`config.mk`:
```
export PLATFORM = ihp-sg13g2
export DESIGN_NAME = box_drawer
export DESIGN_NICKNAME = d
export VERILOG_FILES = /design/src/rtl/box_pkg.sv /design/src/rtl/box_fifo.sv /design/src/rtl/box_drawer.sv
export SDC_FILE = /design/constraint.sdc
export NUM_CORES = 1
export LEC_CHECK = 0
export ABC_AREA = 1
export BUFFER_PORTS_ARGS = -buffer_cell sg13g2_buf_2
export CAP_MARGIN = 20
export CORE_ASPECT_RATIO = 0.5
export CORE_MARGIN = 25
export CORE_UTILIZATION = 40
export CTS_BUF_LIST = sg13g2_buf_16
export DETAILED_ROUTE_END_ITERATION = 8
export GPL_TIMING_DRIVEN = 0
export PLACE_DENSITY = 0.6
export RECOVER_POWER = 25
export SYNTH_ARGS = -nofsm -noshare
export SYNTH_HDL_FRONTEND = slang
export SYNTH_HIERARCHICAL = 1
export SYNTH_SLANG_ARGS = --single-unit
export TNS_END_PERCENT = 30
```
`constraint.sdc`:
```
create_clock -name clk -period 1.78 [get_ports clk]
set_input_delay 0.356 -clock clk [delete_from_list [all_inputs] [get_ports clk]]
set_output_delay 0.356 -clock clk [all_outputs]
set_load 0.02 [all_outputs]
```
`src/rtl/box_pkg.sv`:
```
// Shared constants, request record and FSM encoding for the box drawer.
package box_pkg;

   localparam int SCREEN_W = 160;
   localparam int SCREEN_H = 120;
   localparam int X_W      = 8;
   localparam int Y_W      = 7;
   localparam int COLOUR_W = 3;

   localparam logic [COLOUR_W-1:0] COLOUR_WHITE = 3'b111;

   typedef enum logic {
      ST_IDLE = 1'b0,
      ST_DRAW = 1'b1
   } box_state_e;

   typedef struct packed {
      logic [X_W-1:0]      x;
      logic [Y_W-1:0]      y;
      logic [COLOUR_W-1:0] colour;
   } box_req_t;

endpackage

```
`src/rtl/box_fifo.sv`:
```
// Synchronous request FIFO with registered occupancy count and full/empty flags.
// Push and pop on the same edge both take effect; out-of-range operations are ignored.
module box_fifo
   import box_pkg::*;
#(
   parameter int DEPTH = 4
) (
   input  logic     clk,
   input  logic     rst_n,
   input  logic     push,
   input  box_req_t wdata,
   input  logic     pop,
   output box_req_t rdata,
   output logic     full,
   output logic     empty
);

   localparam int AW = $clog2(DEPTH);
   localparam int CW = AW + 1;
   localparam logic [CW-1:0] CNT_FULL = CW'(DEPTH);

   box_req_t      mem_q [DEPTH];
   box_req_t      mem_d [DEPTH];
   logic [AW-1:0] wr_ptr_q, wr_ptr_d;
   logic [AW-1:0] rd_ptr_q, rd_ptr_d;
   logic [CW-1:0] count_q, count_d;
   logic          full_q, full_d;
   logic          empty_q, empty_d;
   logic          push_ok, pop_ok;

   assign push_ok = push & ~full_q;
   assign pop_ok  = pop & ~empty_q;
   assign rdata   = mem_q[rd_ptr_q];
   assign full    = full_q;
   assign empty   = empty_q;

   // Write the incoming request into the slot at the write pointer.
   always_comb begin
      mem_d = mem_q;
      if (push_ok) begin
         mem_d[wr_ptr_q] = wdata;
      end
   end

   // Advance pointers and occupancy; flags are derived from the next count so they stay registered.
   always_comb begin
      wr_ptr_d = wr_ptr_q;
      rd_ptr_d = rd_ptr_q;
      count_d  = count_q;
      if (push_ok) begin
         wr_ptr_d = wr_ptr_q + AW'(1);
      end
      if (pop_ok) begin
         rd_ptr_d = rd_ptr_q + AW'(1);
      end
      case ({push_ok, pop_ok})
         2'b10:   count_d = count_q + CW'(1);
         2'b01:   count_d = count_q - CW'(1);
         default: count_d = count_q;
      endcase
      full_d  = (count_d == CNT_FULL);
      empty_d = (count_d == '0);
   end

   // Storage array, no reset needed for payload.
   always_ff @(posedge clk) begin
      mem_q <= mem_d;
   end

   // Control state with asynchronous reset to empty.
   always_ff @(posedge clk or negedge rst_n) begin
      if (!rst_n) begin
         wr_ptr_q <= '0;
         rd_ptr_q <= '0;
         count_q  <= '0;
         full_q   <= 1'b0;
         empty_q  <= 1'b1;
      end else begin
         wr_ptr_q <= wr_ptr_d;
         rd_ptr_q <= rd_ptr_d;
         count_q  <= count_d;
         full_q   <= full_d;
         empty_q  <= empty_d;
      end
   end

endmodule

```
`src/rtl/box_drawer.sv`:
```
// Box drawer: buffers box requests and rasterises each as a BOX_W x BOX_H
// filled rectangle, one registered pixel per cycle, clipping off-screen pixels.
module box_drawer
   import box_pkg::*;
#(
   parameter int BOX_W      = 5,
   parameter int BOX_H      = 3,
   parameter int FIFO_DEPTH = 4
) (
   input  logic                clk,
   input  logic                resetn,
   input  logic                in_valid,
   output logic                in_ready,
   input  logic [X_W-1:0]      in_x,
   input  logic [Y_W-1:0]      in_y,
   input  logic [COLOUR_W-1:0] in_colour,
   output logic [X_W-1:0]      vga_x,
   output logic [Y_W-1:0]      vga_y,
   output logic [COLOUR_W-1:0] vga_colour,
   output logic                plot,
   output logic                busy,
   output logic                box_done
);

   localparam logic [X_W-1:0] DX_LAST = X_W'(BOX_W - 1);
   localparam logic [Y_W-1:0] DY_LAST = Y_W'(BOX_H - 1);
   localparam logic [X_W:0]   X_MAX   = (X_W + 1)'(SCREEN_W - 1);
   localparam logic [Y_W:0]   Y_MAX   = (Y_W + 1)'(SCREEN_H - 1);

   box_state_e          state_q, state_d;
   box_req_t            req_q, req_d;
   logic [X_W-1:0]      dx_q, dx_d;
   logic [Y_W-1:0]      dy_q, dy_d;
   logic [X_W-1:0]      vga_x_q, vga_x_d;
   logic [Y_W-1:0]      vga_y_q, vga_y_d;
   logic [COLOUR_W-1:0] vga_colour_q, vga_colour_d;
   logic                plot_q, plot_d;
   logic                last_q, last_d;
   logic                box_done_q, box_done_d;
   logic                live_q, live_d;

   logic                push, pop;
   logic                fifo_full, fifo_empty;
   box_req_t            wdata, head;
   logic [X_W:0]        sum_x;
   logic [Y_W:0]        sum_y;
   logic                on_screen;

   assign in_ready = live_q & ~fifo_full;
   assign push     = in_valid & in_ready;
   assign wdata    = '{x: in_x, y: in_y, colour: in_colour};

   box_fifo #(
      .DEPTH (FIFO_DEPTH)
   ) u_fifo (
      .clk   (clk),
      .rst_n (resetn),
      .push  (push),
      .wdata (wdata),
      .pop   (pop),
      .rdata (head),
      .full  (fifo_full),
      .empty (fifo_empty)
   );

   // Pixel coordinates carry one extra bit so right/bottom overflow is detectable.
   assign sum_x     = {1'b0, req_q.x} + {1'b0, dx_q};
   assign sum_y     = {1'b0, req_q.y} + {1'b0, dy_q};
   assign on_screen = (sum_x <= X_MAX) && (sum_y <= Y_MAX);

   assign vga_x      = vga_x_q;
   assign vga_y      = vga_y_q;
   assign vga_colour = vga_colour_q;
   assign plot       = plot_q;
   assign box_done   = box_done_q;
   assign busy       = ~fifo_empty | (state_q == ST_DRAW) | last_q;

   // Leaving reset: in_ready is held low until the first edge after release.
   always_comb begin
      live_d = 1'b1;
   end

   // Scan FSM: pop a request, sweep dx fastest then dy, chain straight into the next box.
   always_comb begin
      state_d      = state_q;
      req_d        = req_q;
      dx_d         = dx_q;
      dy_d         = dy_q;
      vga_x_d      = vga_x_q;
      vga_y_d      = vga_y_q;
      vga_colour_d = vga_colour_q;
      plot_d       = 1'b0;
      last_d       = 1'b0;
      pop          = 1'b0;
      box_done_d   = last_q;
      case (state_q)
         ST_IDLE: begin
            if (!fifo_empty) begin
               pop     = 1'b1;
               req_d   = head;
               dx_d    = '0;
               dy_d    = '0;
               state_d = ST_DRAW;
            end
         end
         ST_DRAW: begin
            vga_x_d      = sum_x[X_W-1:0];
            vga_y_d      = sum_y[Y_W-1:0];
            vga_colour_d = req_q.colour;
            plot_d       = on_screen;
            if (dx_q == DX_LAST) begin
               dx_d = '0;
               if (dy_q == DY_LAST) begin
                  dy_d   = '0;
                  last_d = 1'b1;
                  if (!fifo_empty) begin
                     pop   = 1'b1;
                     req_d = head;
                  end else begin
                     state_d = ST_IDLE;
                  end
               end else begin
                  dy_d = dy_q + Y_W'(1);
               end
            end else begin
               dx_d = dx_q + X_W'(1);
            end
         end
         default: state_d = ST_IDLE;
      endcase
   end

   // Current box payload, loaded on every pop.
   always_ff @(posedge clk) begin
      req_q <= req_d;
   end

   // Control, counters and registered VGA outputs, cleared by asynchronous reset.
   always_ff @(posedge clk or negedge resetn) begin
      if (!resetn) begin
         state_q      <= ST_IDLE;
         dx_q         <= '0;
         dy_q         <= '0;
         vga_x_q      <= '0;
         vga_y_q      <= '0;
         vga_colour_q <= '0;
         plot_q       <= 1'b0;
         last_q       <= 1'b0;
         box_done_q   <= 1'b0;
         live_q       <= 1'b0;
      end else begin
         state_q      <= state_d;
         dx_q         <= dx_d;
         dy_q         <= dy_d;
         vga_x_q      <= vga_x_d;
         vga_y_q      <= vga_y_d;
         vga_colour_q <= vga_colour_d;
         plot_q       <= plot_d;
         last_q       <= last_d;
         box_done_q   <= box_done_d;
         live_q       <= live_d;
      end
   end

endmodule

```
## Word level (Yosys, flattened, before mapping)

Index checks and enable logic that the tools add are counted.

| word-level totals | value |
|---|---|
| logic and storage cells | 96 |
| bits of input ports | 21 |
| flip-flop bits (word level) | 137 |
| output and inout port bits | 22 |

| cells by class | value |
|---|---|
| $add $sub $neg | 8 |
| muxes and demuxes | 29 |
| magnitude comparators | 5 |
| equality and inequality tests | 8 |
| bitwise logic cells | 11 |
| reductions and logical operators | 5 |

Operators with widths:

| kind | count |
|---|---|
| two-way mux 18 bit | 6 |
| bitwise mux 72 bit | 1 |
| binary-select mux 18 bit (select 2 bit) | 1 |
| demux 18 bit (select 2 bit) | 1 |
| case mux 18 bit (2 select lines) | 1 |
| two-way mux 7 bit | 3 |
| two-way mux 8 bit | 2 |
| case mux 8 bit (2 select lines) | 1 |
| case mux 7 bit (2 select lines) | 1 |
| adder 8 x 8 -> 9 bit | 1 |
| <= comparator 9 x 8 -> 1 bit (second input constant) | 1 |
| two-way mux 1 bit | 9 |
| adder 7 x 7 -> 8 bit | 1 |
| adder 8 x 1 -> 8 bit (second input constant) | 1 |
| equality test 8 x 3 -> 1 bit (second input constant) | 1 |
| <= comparator 8 x 7 -> 1 bit (second input constant) | 1 |
| adder 7 x 1 -> 7 bit (second input constant) | 1 |
| equality test 7 x 2 -> 1 bit (second input constant) | 1 |
| greater-or-equal comparator 3 bit (second input constant) | 2 |
| inverter 2 -> 3 bit | 2 |
| case mux 3 bit (2 select lines) | 1 |
| adder 2 x 1 -> 2 bit (second input constant) | 2 |
| bitwise AND 1 bit | 4 |
| inequality test 2 x 1 -> 1 bit (second input constant) | 2 |
| 13 further kinds | 19 |

## Longest topological paths before layout

Gate-level depths: netlist of run 1.

| depth | value |
|---|---|
| depth in word-level cells | 8 |
| mapped depth | 18 |
| gate-level depth less buffers | 17 |

## Hierarchy

Netlist of run 1, hierarchy kept.

By module, submodules not included:

| module | cells an instance | seq. area each (um^2) | instances | area an instance (um^2) |
|---|---|---|---|---|
| box_fifo | 408 | 3,968.1 | 1 | 6,817.8 |
| box_drawer | 290 | 2,743.4 | 1 | 5,007.7 |

## Least setup slack after synthesis of run 1

No wires, ideal clock.

| path | value |
|---|---|
| kind | reg2reg |
| start | reg dx_q[6] |
| end | reg u_fifo.full_q (netlist: u_fifo/full) |
| data arrival time | 1.379 ns |
| path slack | 0.283 ns |
| clock period less this slack | 1.497 ns |
| data required time | 1.662 ns |
| setup time | 0.118 ns |
| cell stages (with the launch flop) | 18 |
| path buffers | 1 |
| path through | dfrbpq_1 > nor4_2 > nand4_1 > inv_1 > nand3_1 > nand2_1 > nand2_1 > buf_4 > inv_1 > nand2_2 > inv_2 > nand2_2 > nand2_1 > nand2_1 > nand2_1 > nand3_1 > nand3_1 > nor2_1 |

| between the ends | value |
|---|---|
| cells in the longest elaborated chain, start to end | 7 |
| elaborated cells between the ends (all ways) | 8 |
| those cells by class | eq/ne: 4; mux: 3; bitwise: 1 |

Ends and longest elaborated chain:

| element | line | text |
|---|---|---|
| start, declared | box_drawer.sv:32 | `logic [X_W-1:0] dx_q, dx_d;` |
| start signal, assigned | box_drawer.sv:142 | `dx_q <= '0;` |
| start signal, assigned | box_drawer.sv:153 | `dx_q <= dx_d;` |
| equality test 8 x 3 -> 1 bit * | box_drawer.sv:111 | `if (dx_q == DX_LAST) begin` |
| two-way mux 1 bit * | box_drawer.sv:111 |  |
| case mux 1 bit (2 select lines) * | box_drawer.sv:96 | `case (state_q)` |
| net pop | box_drawer.sv:42 | `logic push, pop;` |
| bitwise AND 1 bit * | box_fifo.sv:32 | `assign pop_ok = pop & ~empty_q;` |
| equality test 2 x 1 -> 1 bit / equality test 2 bit (equally long branches) | box_fifo.sv:56 | `case ({push_ok, pop_ok})` |
| case mux 3 bit (2 select lines) * | box_fifo.sv:56 |  |
| equality test 3 bit * | box_fifo.sv:61 | `full_d = (count_d == CNT_FULL);` |
| net u_fifo.full_d | box_fifo.sv:27 | `logic full_q, full_d;` |
| end signal, assigned | box_fifo.sv:82 | `full_q <= full_d;` |
| end, declared | box_fifo.sv:27 |  |

The timed path passes the listed nets; every way through them passes the cells marked *.
A chain may end at the register's enable or synchronous reset.

## Final worst setup path of run 1

| path | value |
|---|---|
| start | reg dx_q[2] |
| end | reg u_fifo.full_q (netlist: u_fifo/full) |

Same word-level chain as after synthesis.

==> out/qor.json, run 1 <==
{
  "outcome": "finished, violations left",
  "violated_checks": "max-fanout violations",
  "die_h_um": 171.6,
  "cellPowerDensity_mw_per_mm2": 942.3,
  "synth_top_flop_cell": "sg13g2_dfrbpq_1",
  "critical_path.cell_chain": "inv_4 > nor4_2 > nand4_1 > inv_1 > nand3_1 > nand2_2 > nand2_2 > buf_8 > buf_16 > inv_8 > nand2_2 > inv_2 > nand2_2 > nand2_2 > nand3_1 > nand3_1 > nand3_1 > nor2_1",
  "worstSetupPathType": "flip-flop to flip-flop",
  "grt_antenna_before_repair": 0,
  "p_leak_nw": 912.5,
  "num_tap_cells": 0,
  "grt_util_all_layers": 0.06709,
  "total_power_mw": 14.89,
  "worstReg2RegStart": "dx_q[2]",
  "comb_power_share": 0.196,
  "timing.max_slew.rel_slack": 0.8714,
  "worstHoldPathType": "flip-flop to flip-flop",
  "tritoncts": "built",
  "seq_power_share": 0.444,
  "power.ir.vdd_worst_mv": 13.18,
  "timing.critical_path.required_ns": 1.94,
  "clock_sinks": 137,
  "final.fill_count": 1509,
  "cts_made_buffers": 49,
  "routed_via_density": 5.520,
  "port-buffer-count": 42,
  "clk_transition_reported_paths_ns": 0.02,
  "post_synth_inst_count": 698,
  "grt_start_max_net_pins": 17,
  "start_util": 0.4164,
  "area_growth_pct": 33.57,
  "drive_gt1_frac": 0.1630,
  "drv.max_cap_violation_count": 0,
  "dp.cells": 871,
  "count_of_cell_types_in_the_netlist": 30,
  "grt_pass1_vias": 5584,
  "setup_viol_count_final": 0,
  "final_util": 0.5561,
  "io_pins": 43,
  "crit_path_start": "dx_q[2]",
  "setup_ws_ns": 0.05502,
  "fp.dieArea_mm2": 0.05030,
  "number_of_max_fanout_violations_in_the_final_report": 1,
  "placementRows": 31,
  "finalWirelength_um": 24770,
  "post_drt_wl_per_cell_um": 25.73,
  "chip_width_um": 293.2,
  "final.period_utilization": 0.9691,
  "grt_remaining_overflow": 0,
  "crit_path_max_fanout": 3,
  "arrival_ns": 1.88,
  "critical_path.slowest_cell": "sg13g2_dfrbpq_2",
  "syn_area_per_cell_um2": 16.94,
  "clock_tree.htree_level_count": 5,
  "post-dp-hpwl_um": 17770,
  "fin_setup_tns_ns": 0,
  "power_switching_mw": 3.635,
  "layout_commonest_cell": "sg13g2_nand2_1",
  "count_of_warnings_emitted_by_yosys": 4,
  "yosysTopAreaCellShare": 0.5675,
  "finalNetCount": 977,
  "hold_path_startpoint": "box_done_d",
  "clock-root-buffer": "sg13g2_buf_16",
  "place_ws_ns": -0.2622,
  "core_mm2": 0.02840,
  "synth_area_mm2": 0.01183,
  "max-clock-path-buffers": 3,
  "remaining_drc_errors": 0,
  "grt_setup_unrepaired": "true",
  "maxSlewViolCount": 0,
  "drtPass1Iterations": 6,
  "synth_sequential_area_ratio": 0.5675,
  "clk-insertion-delay-late_ns": 0.29,
  "wire_length_of_the_first_global_routing_pass_um": 38280,
  "worst_pin_slew_ns": 0.3225,
  "finalHoldViolCount": 0,
  "critPathMostFrequentCell": "sg13g2_nand2_2",
  "drt_iter0_markers": 251,
  "fin_skew_ns": 0.008774,
  "finalCriticalPeriod_ns": 1.725,
  "insertedDiodeCount": 0,
  "critical-path-max-stage-delay_ns": 0.20,
  "setup.worst_path.end_class": "flip-flop",
  "synth.area.top_cells": "sg13g2_dfrbpq_1 (57%), sg13g2_nand2_1 (10%), sg13g2_o21ai_1 (6.7%), sg13g2_a21oi_1 (4.7%), sg13g2_mux2_1 (3.2%)",
  "synth.largest_area_cell": "sg13g2_dfrbpq_1",
  "number_of_nets_with_antenna_violations_after_routing": 0,
  "internal_power_mw": 11.25,
  "fmax_mhz": 579.7,
  "layout.cells.most_common_list": "sg13g2_nand2_1 (159), sg13g2_dfrbpq_1 (134), sg13g2_tiehi (91)",
  "clock_power_share": 0.360,
  "routabilityCongestion": 0.4736,
  "final-instance-count-excl-fill": 963,
  "switching_share": 0.2442,
  "dr_total_vias": 5316,
  "yosys_register_bits": 137,
  "worstSetupStartpointType": "flip-flop"
}
-- repair_timing --
item,in CTS,in global routing
pin swaps,3,8
setup buffers,29,11
hold buffers,0,0
setup endpoints to repair,6,15
resized for setup,7,17
-- critical path, delay by kind of cell, from the launching register on --
| family | cells | cell delay (ns) |
|---|---|---|
| and+or+nand+nor | 12 | 1.07 |
| buffers and inverters | 6 | 0.34 |
| DFF | 1 | 0.20 |
-- final timing paths --
check                      cells after the start  slack (ns)            endpoint
setup / recovery                              18        0.06         u_fifo/full
hold / removal                                 0        0.21            box_done
setup reg to reg                              18        0.06         u_fifo/full
hold reg to reg                                0        0.21            box_done
max in group asynchronous                      4        0.77             dx_q[2]
min in group asynchronous                      2        0.44  u_fifo/wr_ptr_q[1]
-- cells by family (layout without fill, tap and decap cells) --
group / count (synthesis) / in the layout / share of synthesized area
multiplexers: 21 / 21 / 0.03222
AO/OA/AOI/OAI: 169 / 169 / 0.1334
other: 2 / 91 / 0.001227
flip-flops: 137 / 137 / 0.5675
buffers and inverters: 86 / 262 / 0.06321
AND/OR/NAND/NOR: 262 / 262 / 0.1766
XOR/XNOR: 21 / 21 / 0.02578
-- sequential cells by signal, indices dropped and copies added (netlist names), 2 cells and up --
| register | flops |
|---|---|
| dy_q | 7 |
| u_fifo/wr_ptr_q | 2 |
| vga_x | 8 |
| vga_y | 7 |
| u_fifo/mem_q | 72 |
| vga_colour | 3 |
| req_q | 18 |
| u_fifo/rd_ptr_q | 2 |
| u_fifo/count_q | 3 |
| dx_q | 8 |
-- power groups by stage --
stage	Clock [mW]	Sequential, mW	Combinational (mW)
floorplan	0	6.58	1.88
global placement	0	6.60	2.72
detailed placement	0	6.61	2.88
CTS	5.38	6.61	2.91
global route	5.55	6.73	3.29
finish	5.35	6.61	2.92
-- through the flow --
step                cell area, µm²  hold slack [ns]
floorplan                    12470           0.1910
global placement             12850           0.2013
detailed placement           13160           0.2043
CTS                          15670           0.2093
global route                 15800           0.2159
finish                       15800           0.2055
-- synth_stat cells (12+ instances only) --
master,n
sg13g2_nand2_2,19
sg13g2_mux2_1,21
sg13g2_nand3_1,22
sg13g2_nand2_1,163
sg13g2_nor2_1,31
sg13g2_o21ai_1,87
sg13g2_a22oi_1,19
sg13g2_buf_4,12
sg13g2_xor2_1,13
sg13g2_a21oi_1,61
sg13g2_inv_1,50
sg13g2_dfrbpq_1,137
-- area by class of cell --
| cell class | count | area (µm²) | share of cell area |
|---|---|---|---|
| multi-input cells | 473 | 4384 | 0.2775 |
| tie cells | 91 | 660.4 | 0.04181 |
| inverters | 54 | 321.1 | 0.02033 |
| clock buffers | 49 | 2223 | 0.1407 |
| clock inverters | 9 | 48.99 | 0.003101 |
| repair buffers | 118 | 990.7 | 0.06272 |
| plain buffers | 32 | 451.8 | 0.02860 |
| flip-flops and latches | 137 | 6717 | 0.4252 |
-- routing by layer --
metal	wire length, µm	global-route usage	vias to the layer above
Metal1	-	-	2866
Metal3	11440	0.1130	97
Metal4	743	0.0007907	0
Metal2	12590	0.1599	2353
Metal5	0	0	-
(Power assumes the default switching activity.)
==> inputs of run 2 (changes only) <==
GPL_TIMING_DRIVEN = unset   (was 0)
==> run 2 against run 1 <==
The run still ends with max-fanout violations unresolved. Register-to-register slack better by 0.14 ns. Hold slack got worse by 0.00055 ns. First-iteration DRC count fell by 15%. Critical path type unchanged. Critical endpoint unchanged. Largest power group unchanged.
==> out/qor.json, run 2 (same netlist as run 1, synthesis figures left out) <==
{
  "crit_path_start": "dx_q[6]",
  "finalCriticalPeriod_ns": 1.585,
  "layout_commonest_cell": "sg13g2_nand2_1",
  "clock-root-buffer": "sg13g2_buf_16",
  "worstHoldPathType": "flip-flop to flip-flop",
  "timing.max_slew.rel_slack": 0.8718,
  "drtPass1Iterations": 5,
  "registers.top_by_ff_count": "u_fifo/mem_q",
  "drv.max_cap_violation_count": 0,
  "grt_pass1_vias": 5216,
  "num_tap_cells": 0,
  "start_util": 0.4164,
  "grt_setup_unrepaired": "false",
  "arrival_ns": 1.75,
  "grt_util_all_layers": 0.05498,
  "power.ir.vdd_worst_mv": 11.60,
  "drt_iter0_markers": 213,
  "crit_path_max_fanout": 5,
  "cts_made_buffers": 49,
  "outcome": "finished, violations left",
  "tritoncts": "built",
  "insertedDiodeCount": 0,
  "worst_pin_slew_ns": 0.3215,
  "post_drt_wl_per_cell_um": 22.15,
  "fin_skew_ns": 0.01017,
  "worstReg2RegStart": "dx_q[6]",
  "routed_via_density": 5.421,
  "worstSetupPathType": "flip-flop to flip-flop",
  "final-instance-count-excl-fill": 919,
  "p_leak_nw": 941.5,
  "placementRows": 31,
  "clock_tree.htree_level_count": 5,
  "crit_path_end": "u_fifo/full",
  "place_ws_ns": 0.1742,
  "grt_remaining_overflow": 0,
  "setup.worst_path.end_class": "flip-flop",
  "finalWirelength_um": 20360,
  "port-buffer-count": 42,
  "core_mm2": 0.02840,
  "routabilityCongestion": 0.4730,
  "finalHoldViolCount": 0,
  "layout.cells.most_common_list": "sg13g2_nand2_1 (163), sg13g2_dfrbpq_1 (137), sg13g2_tiehi (91)",
  "final.period_utilization": 0.8904,
  "dr_total_vias": 4982,
  "fin_setup_tns_ns": 0,
  "worstSetupStartpointType": "flip-flop",
  "area_growth_pct": 28.09,
  "cellPowerDensity_mw_per_mm2": 963.4,
  "io_pins": 43,
  "remaining_drc_errors": 0,
  "fp.dieArea_mm2": 0.05030,
  "final.fill_count": 1571,
  "dp.cells": 856,
  "grt_antenna_before_repair": 0,
  "rr_worst_depth": 14,
  "clock_sinks": 137,
  "violated_checks": "max-fanout violations",
  "setup_ws_ns": 0.1950,
  "post-dp-hpwl_um": 15210,
  "maxSlewViolCount": 0,
  "fmax_mhz": 630.9,
  "biggestRegsByFlops": "u_fifo/mem_q x72, req_q x18",
  "worstReg2RegEnd": "u_fifo/full",
  "die_h_um": 171.6,
  "setup_viol_count_final": 0,
  "number_of_max_fanout_violations_in_the_final_report": 1,
  "clk_transition_reported_paths_ns": 0.02,
  "clk-insertion-delay-late_ns": 0.29,
  "holdWs_ns": 0.2050,
  "r2r_setup_slack_ns": 0.20,
  "number_of_nets_with_antenna_violations_after_routing": 0,
  "wire_length_of_the_first_global_routing_pass_um": 32370,
  "finalNetCount": 933,
  "max-clock-path-buffers": 3,
  "grt_start_max_net_pins": 17,
  "drive_gt1_frac": 0.1284,
  "timing.critical_path.required_ns": 1.94,
  "largest_register_ffs": 72,
  "chip_width_um": 293.2
}
## run 2: how the worst min path moves through the flow
stage	end	cells past startpoint	slack, ns	from
6_report	box_done	0	0.21	box_done_d
5_1_grt	box_done	0	0.22	box_done_d
4_1_cts	box_done	0	0.21	box_done_d
3_5_place_dp	box_done	0	0.20	box_done_d
3_3_place_gp	box_done	0	0.20	box_done_d
2_1_floorplan	box_done	0	0.19	box_done_d
## run 2: metal layers
metal / wire length, µm / GRT usage / part of all wire
Metal2: 10570 / 0.1282 / 0.52
Metal4: 218 / 0 / 0.011
Metal3: 9566 / 0.09527 / 0.47
Metal5: 0 / 0 / 0
## run 2: power by group
group	switching, mW	internal [mW]
Clock	1.33	3.99
Sequential	0.566	6.08
Combinational	1.55	1.07
Total	3.45	11.1
## run 2: layout make-up
cell class | count | area (µm²) | area share
Tie cell | 91 | 660.4 | 0.04360
Timing Repair Buffer | 106 | 847.3 | 0.05593
Clock buffer | 49 | 2223 | 0.1467
Multi-Input combinational cell | 473 | 4353 | 0.2873
Clock inverter | 9 | 48.99 | 0.003234
Inverter | 54 | 304.8 | 0.02012
Sequential cell | 137 | 6711 | 0.4430
## run 2: metrics by stage
step	util	cell area, µm²	total power [mW]
3_5_place_dp	0.4524	12850	9.311
6_report	0.5333	15150	14.59
3_3_place_gp	0.4524	12850	9.239
4_1_cts	0.5324	15120	14.69
2_1_floorplan	-	12470	8.467
5_1_grt	0.5333	15150	15.28
## run 2: repair_timing
action / CTS / global route
setup buffers: 0 / 5
gates resized for setup: 0 / 1
endpoints found under the setup margin: 0 / 3
hold buffers: 0 / 0
## run 2: worst max-delay path: stages (launching register included)
cell	delay (ns)
sg13g2_dfrbpq_1	0.21
sg13g2_nor4_2	0.14
sg13g2_nand4_1	0.16
sg13g2_inv_1	0.07
sg13g2_nand3_1	0.11
sg13g2_nand2_2	0.06
sg13g2_nand2_1	0.06
sg13g2_inv_1	0.05
sg13g2_nand2_2	0.08
sg13g2_buf_1	0.11
sg13g2_nand2_2	0.05
sg13g2_nand2_2	0.06
sg13g2_xnor2_1	0.12
sg13g2_nand3_1	0.11
sg13g2_nor2_1	0.06
==> inputs of run 3 (changes only) <==
RECOVER_POWER = unset   (was 25)
==> run 3 against run 2 <==
The run still ends with max-fanout violations unresolved. Worst setup slack improved by 0.0017 ns. Non-clock buffer count did not move. Largest cell class unchanged. First-iteration DRC count fell by 0.94%. Sequential power barely moved. Count of clock-buffer cells in the layout did not move. Critical endpoint unchanged. Sequential share of layout area barely moved. Routed wire length barely moved. Final area barely moved. Combinational power barely moved. Die area did not move. Global-route usage did not move. Total power barely moved.
==> out/qor.json, run 3 (same netlist as run 1, synthesis figures left out) <==
{
  "insertedDiodeCount": 0,
  "arrival_ns": 1.74,
  "wire_length_of_the_first_global_routing_pass_um": 32370,
  "final.period_utilization": 0.8895,
  "finalHoldViolCount": 0,
  "clk-insertion-delay-late_ns": 0.29,
  "worstSetupPathType": "flip-flop to flip-flop",
  "fmax_mhz": 631.6,
  "grt_pass1_vias": 5216,
  "worst_pin_slew_ns": 0.3213,
  "chip_width_um": 293.2,
  "cellPowerDensity_mw_per_mm2": 962.8,
  "num_tap_cells": 0,
  "clock-root-buffer": "sg13g2_buf_16",
  "die_h_um": 171.6,
  "biggestRegsByFlops": "u_fifo/mem_q x72, req_q x18",
  "start_util": 0.4164,
  "holdWs_ns": 0.2050,
  "drive_gt1_frac": 0.1317,
  "post_drt_wl_per_cell_um": 22.15,
  "grt_util_all_layers": 0.05498,
  "grt_antenna_before_repair": 0,
  "core_mm2": 0.02840,
  "timing.critical_path.required_ns": 1.94,
  "worstHoldPathType": "flip-flop to flip-flop",
  "cpLargestDelayFamily": "simple AND/OR/NAND/NOR gates",
  "grt_setup_unrepaired": "false",
  "clock_tree.htree_level_count": 5,
  "critical-path-max-stage-delay_ns": 0.21,
  "area_growth_pct": 28.20,
  "post-dp-hpwl_um": 15210,
  "grt_start_max_net_pins": 17,
  "fp.dieArea_mm2": 0.05030,
  "drv.max_cap_violation_count": 0,
  "max-clock-path-buffers": 3,
  "routed_via_density": 5.423,
  "number_of_nets_with_antenna_violations_after_routing": 0,
  "fin_setup_tns_ns": 0,
  "drtPass1Iterations": 5,
  "routabilityCongestion": 0.4730,
  "remaining_drc_errors": 0,
  "critical_path.cell_chain": "nor4_2 > nand4_1 > inv_1 > nand3_1 > nand2_2 > nand2_1 > inv_1 > nand2_2 > buf_1 > nand2_2 > nand2_2 > xnor2_1 > nand3_1 > nor2_1",
  "worstSetupStartpointType": "flip-flop",
  "clock_power_share": 0.365,
  "tritoncts": "built",
  "layout.cells.most_common_list": "sg13g2_nand2_1 (162), sg13g2_dfrbpq_1 (137), sg13g2_tiehi (91)",
  "registers.top_by_ff_count": "u_fifo/mem_q",
  "cts_made_buffers": 49,
  "critical_path.slowest_cell": "sg13g2_dfrbpq_1",
  "violated_checks": "max-fanout violations",
  "clk_transition_reported_paths_ns": 0.02,
  "comb_power_share": 0.180,
  "layout_commonest_cell": "sg13g2_nand2_1",
  "post_cts_hold_buffer_count": 0,
  "power.ir.vdd_worst_mv": 11.60,
  "internal_power_mw": 11.15,
  "finalWirelength_um": 20360,
  "seq_power_share": 0.455,
  "dp.cells": 856,
  "drt_iter0_markers": 211,
  "cp_num_buf_inv": 3,
  "setup_viol_count_final": 0,
  "grt_remaining_overflow": 0,
  "maxSlewViolCount": 0,
  "port-buffer-count": 42,
  "fin_skew_ns": 0.01018,
  "finalCriticalPeriod_ns": 1.583,
  "timing.max_slew.rel_slack": 0.8718,
  "dr_total_vias": 4984,
  "p_leak_nw": 941.1,
  "setup.worst_path.end_class": "flip-flop",
  "io_pins": 43,
  "finalNetCount": 933,
  "number_of_max_fanout_violations_in_the_final_report": 1,
  "power_switching_mw": 3.451,
  "placementRows": 31,
  "clock_sinks": 137,
  "crit_path_max_fanout": 5,
  "critPathMostFrequentCell": "sg13g2_nand2_2",
  "largest_register_ffs": 72,
  "final-instance-count-excl-fill": 919,
  "switching_share": 0.2364,
  "outcome": "finished, violations left"
}
==> run 3: final cells by class <==
cell class	instances	area, µm²
Timing Repair Buffer	106	856.4
Tie cell	91	660.4
Clock inverter	9	48.99
Inverter	54	304.8
Sequential cell	137	6711
Fill cell	1570	13240
Clock buffer	49	2223
Multi-Input combinational cell	473	4356
==> run 3: routing by layer <==
layer / wire, µm / vias to the layer above / GRT usage
Metal1: - / 2772 / -
Metal2: 10560 / 2181 / 0.1282
Metal3: 9560 / 31 / 0.09527
Metal4: 237 / 0 / 0
Metal5: 0 / - / 0
==> run 3: through the flow <==
step                total power [mW]    util  worst slack, ns  area (µm²)
finish                         14.60  0.5338           0.1968       15160
global route                   15.28  0.5338          0.01346       15160
CTS                            14.69  0.5324           0.1648       15120
detailed placement             9.311  0.4524           0.1742       12850
global placement               9.239  0.4524           0.2331       12850
floorplan                      8.467       -           0.2830       12470
==> run 3: path summary, 6_finish.rpt <==
kind	slack, ns	endpoint	cells after the start	start
max	0.20	u_fifo/full	14	dx_q[6]
min	0.21	box_done	0	box_done_d
max reg2reg	0.20	u_fifo/full	14	dx_q[6]
min reg2reg	0.21	box_done	0	box_done_d
max in group asynchronous	1.02	vga_x[0]	3	resetn
min in group asynchronous	0.30	u_fifo/empty	1	resetn
==> run 3: worst reg2reg max path, stage delays in order, from the launching register on <==
cell	delay, ns
sg13g2_dfrbpq_1	0.21
sg13g2_nor4_2	0.14
sg13g2_nand4_1	0.16
sg13g2_inv_1	0.07
sg13g2_nand3_1	0.11
sg13g2_nand2_2	0.06
sg13g2_nand2_1	0.06
sg13g2_inv_1	0.05
sg13g2_nand2_2	0.08
sg13g2_buf_1	0.11
sg13g2_nand2_2	0.05
sg13g2_nand2_2	0.06
sg13g2_xnor2_1	0.12
sg13g2_nand3_1	0.11
sg13g2_nor2_1	0.06
==> run 3: timing repair <==
item / 4_1_cts / 5_1_grt
setup buffers: 0 / 5
gates resized for setup: 0 / 1
setup endpoints to repair: 0 / 3
==> run 3: power by group through the flow <==
stage	clock network (mW)	logic [mW]	registers (mW)
5_1_grt	5.53	2.98	6.77
3_5_place_dp	0	2.64	6.67
6_report	5.33	2.63	6.64
4_1_cts	5.37	2.66	6.66
2_1_floorplan	0	1.88	6.58
3_3_place_gp	0	2.59	6.64
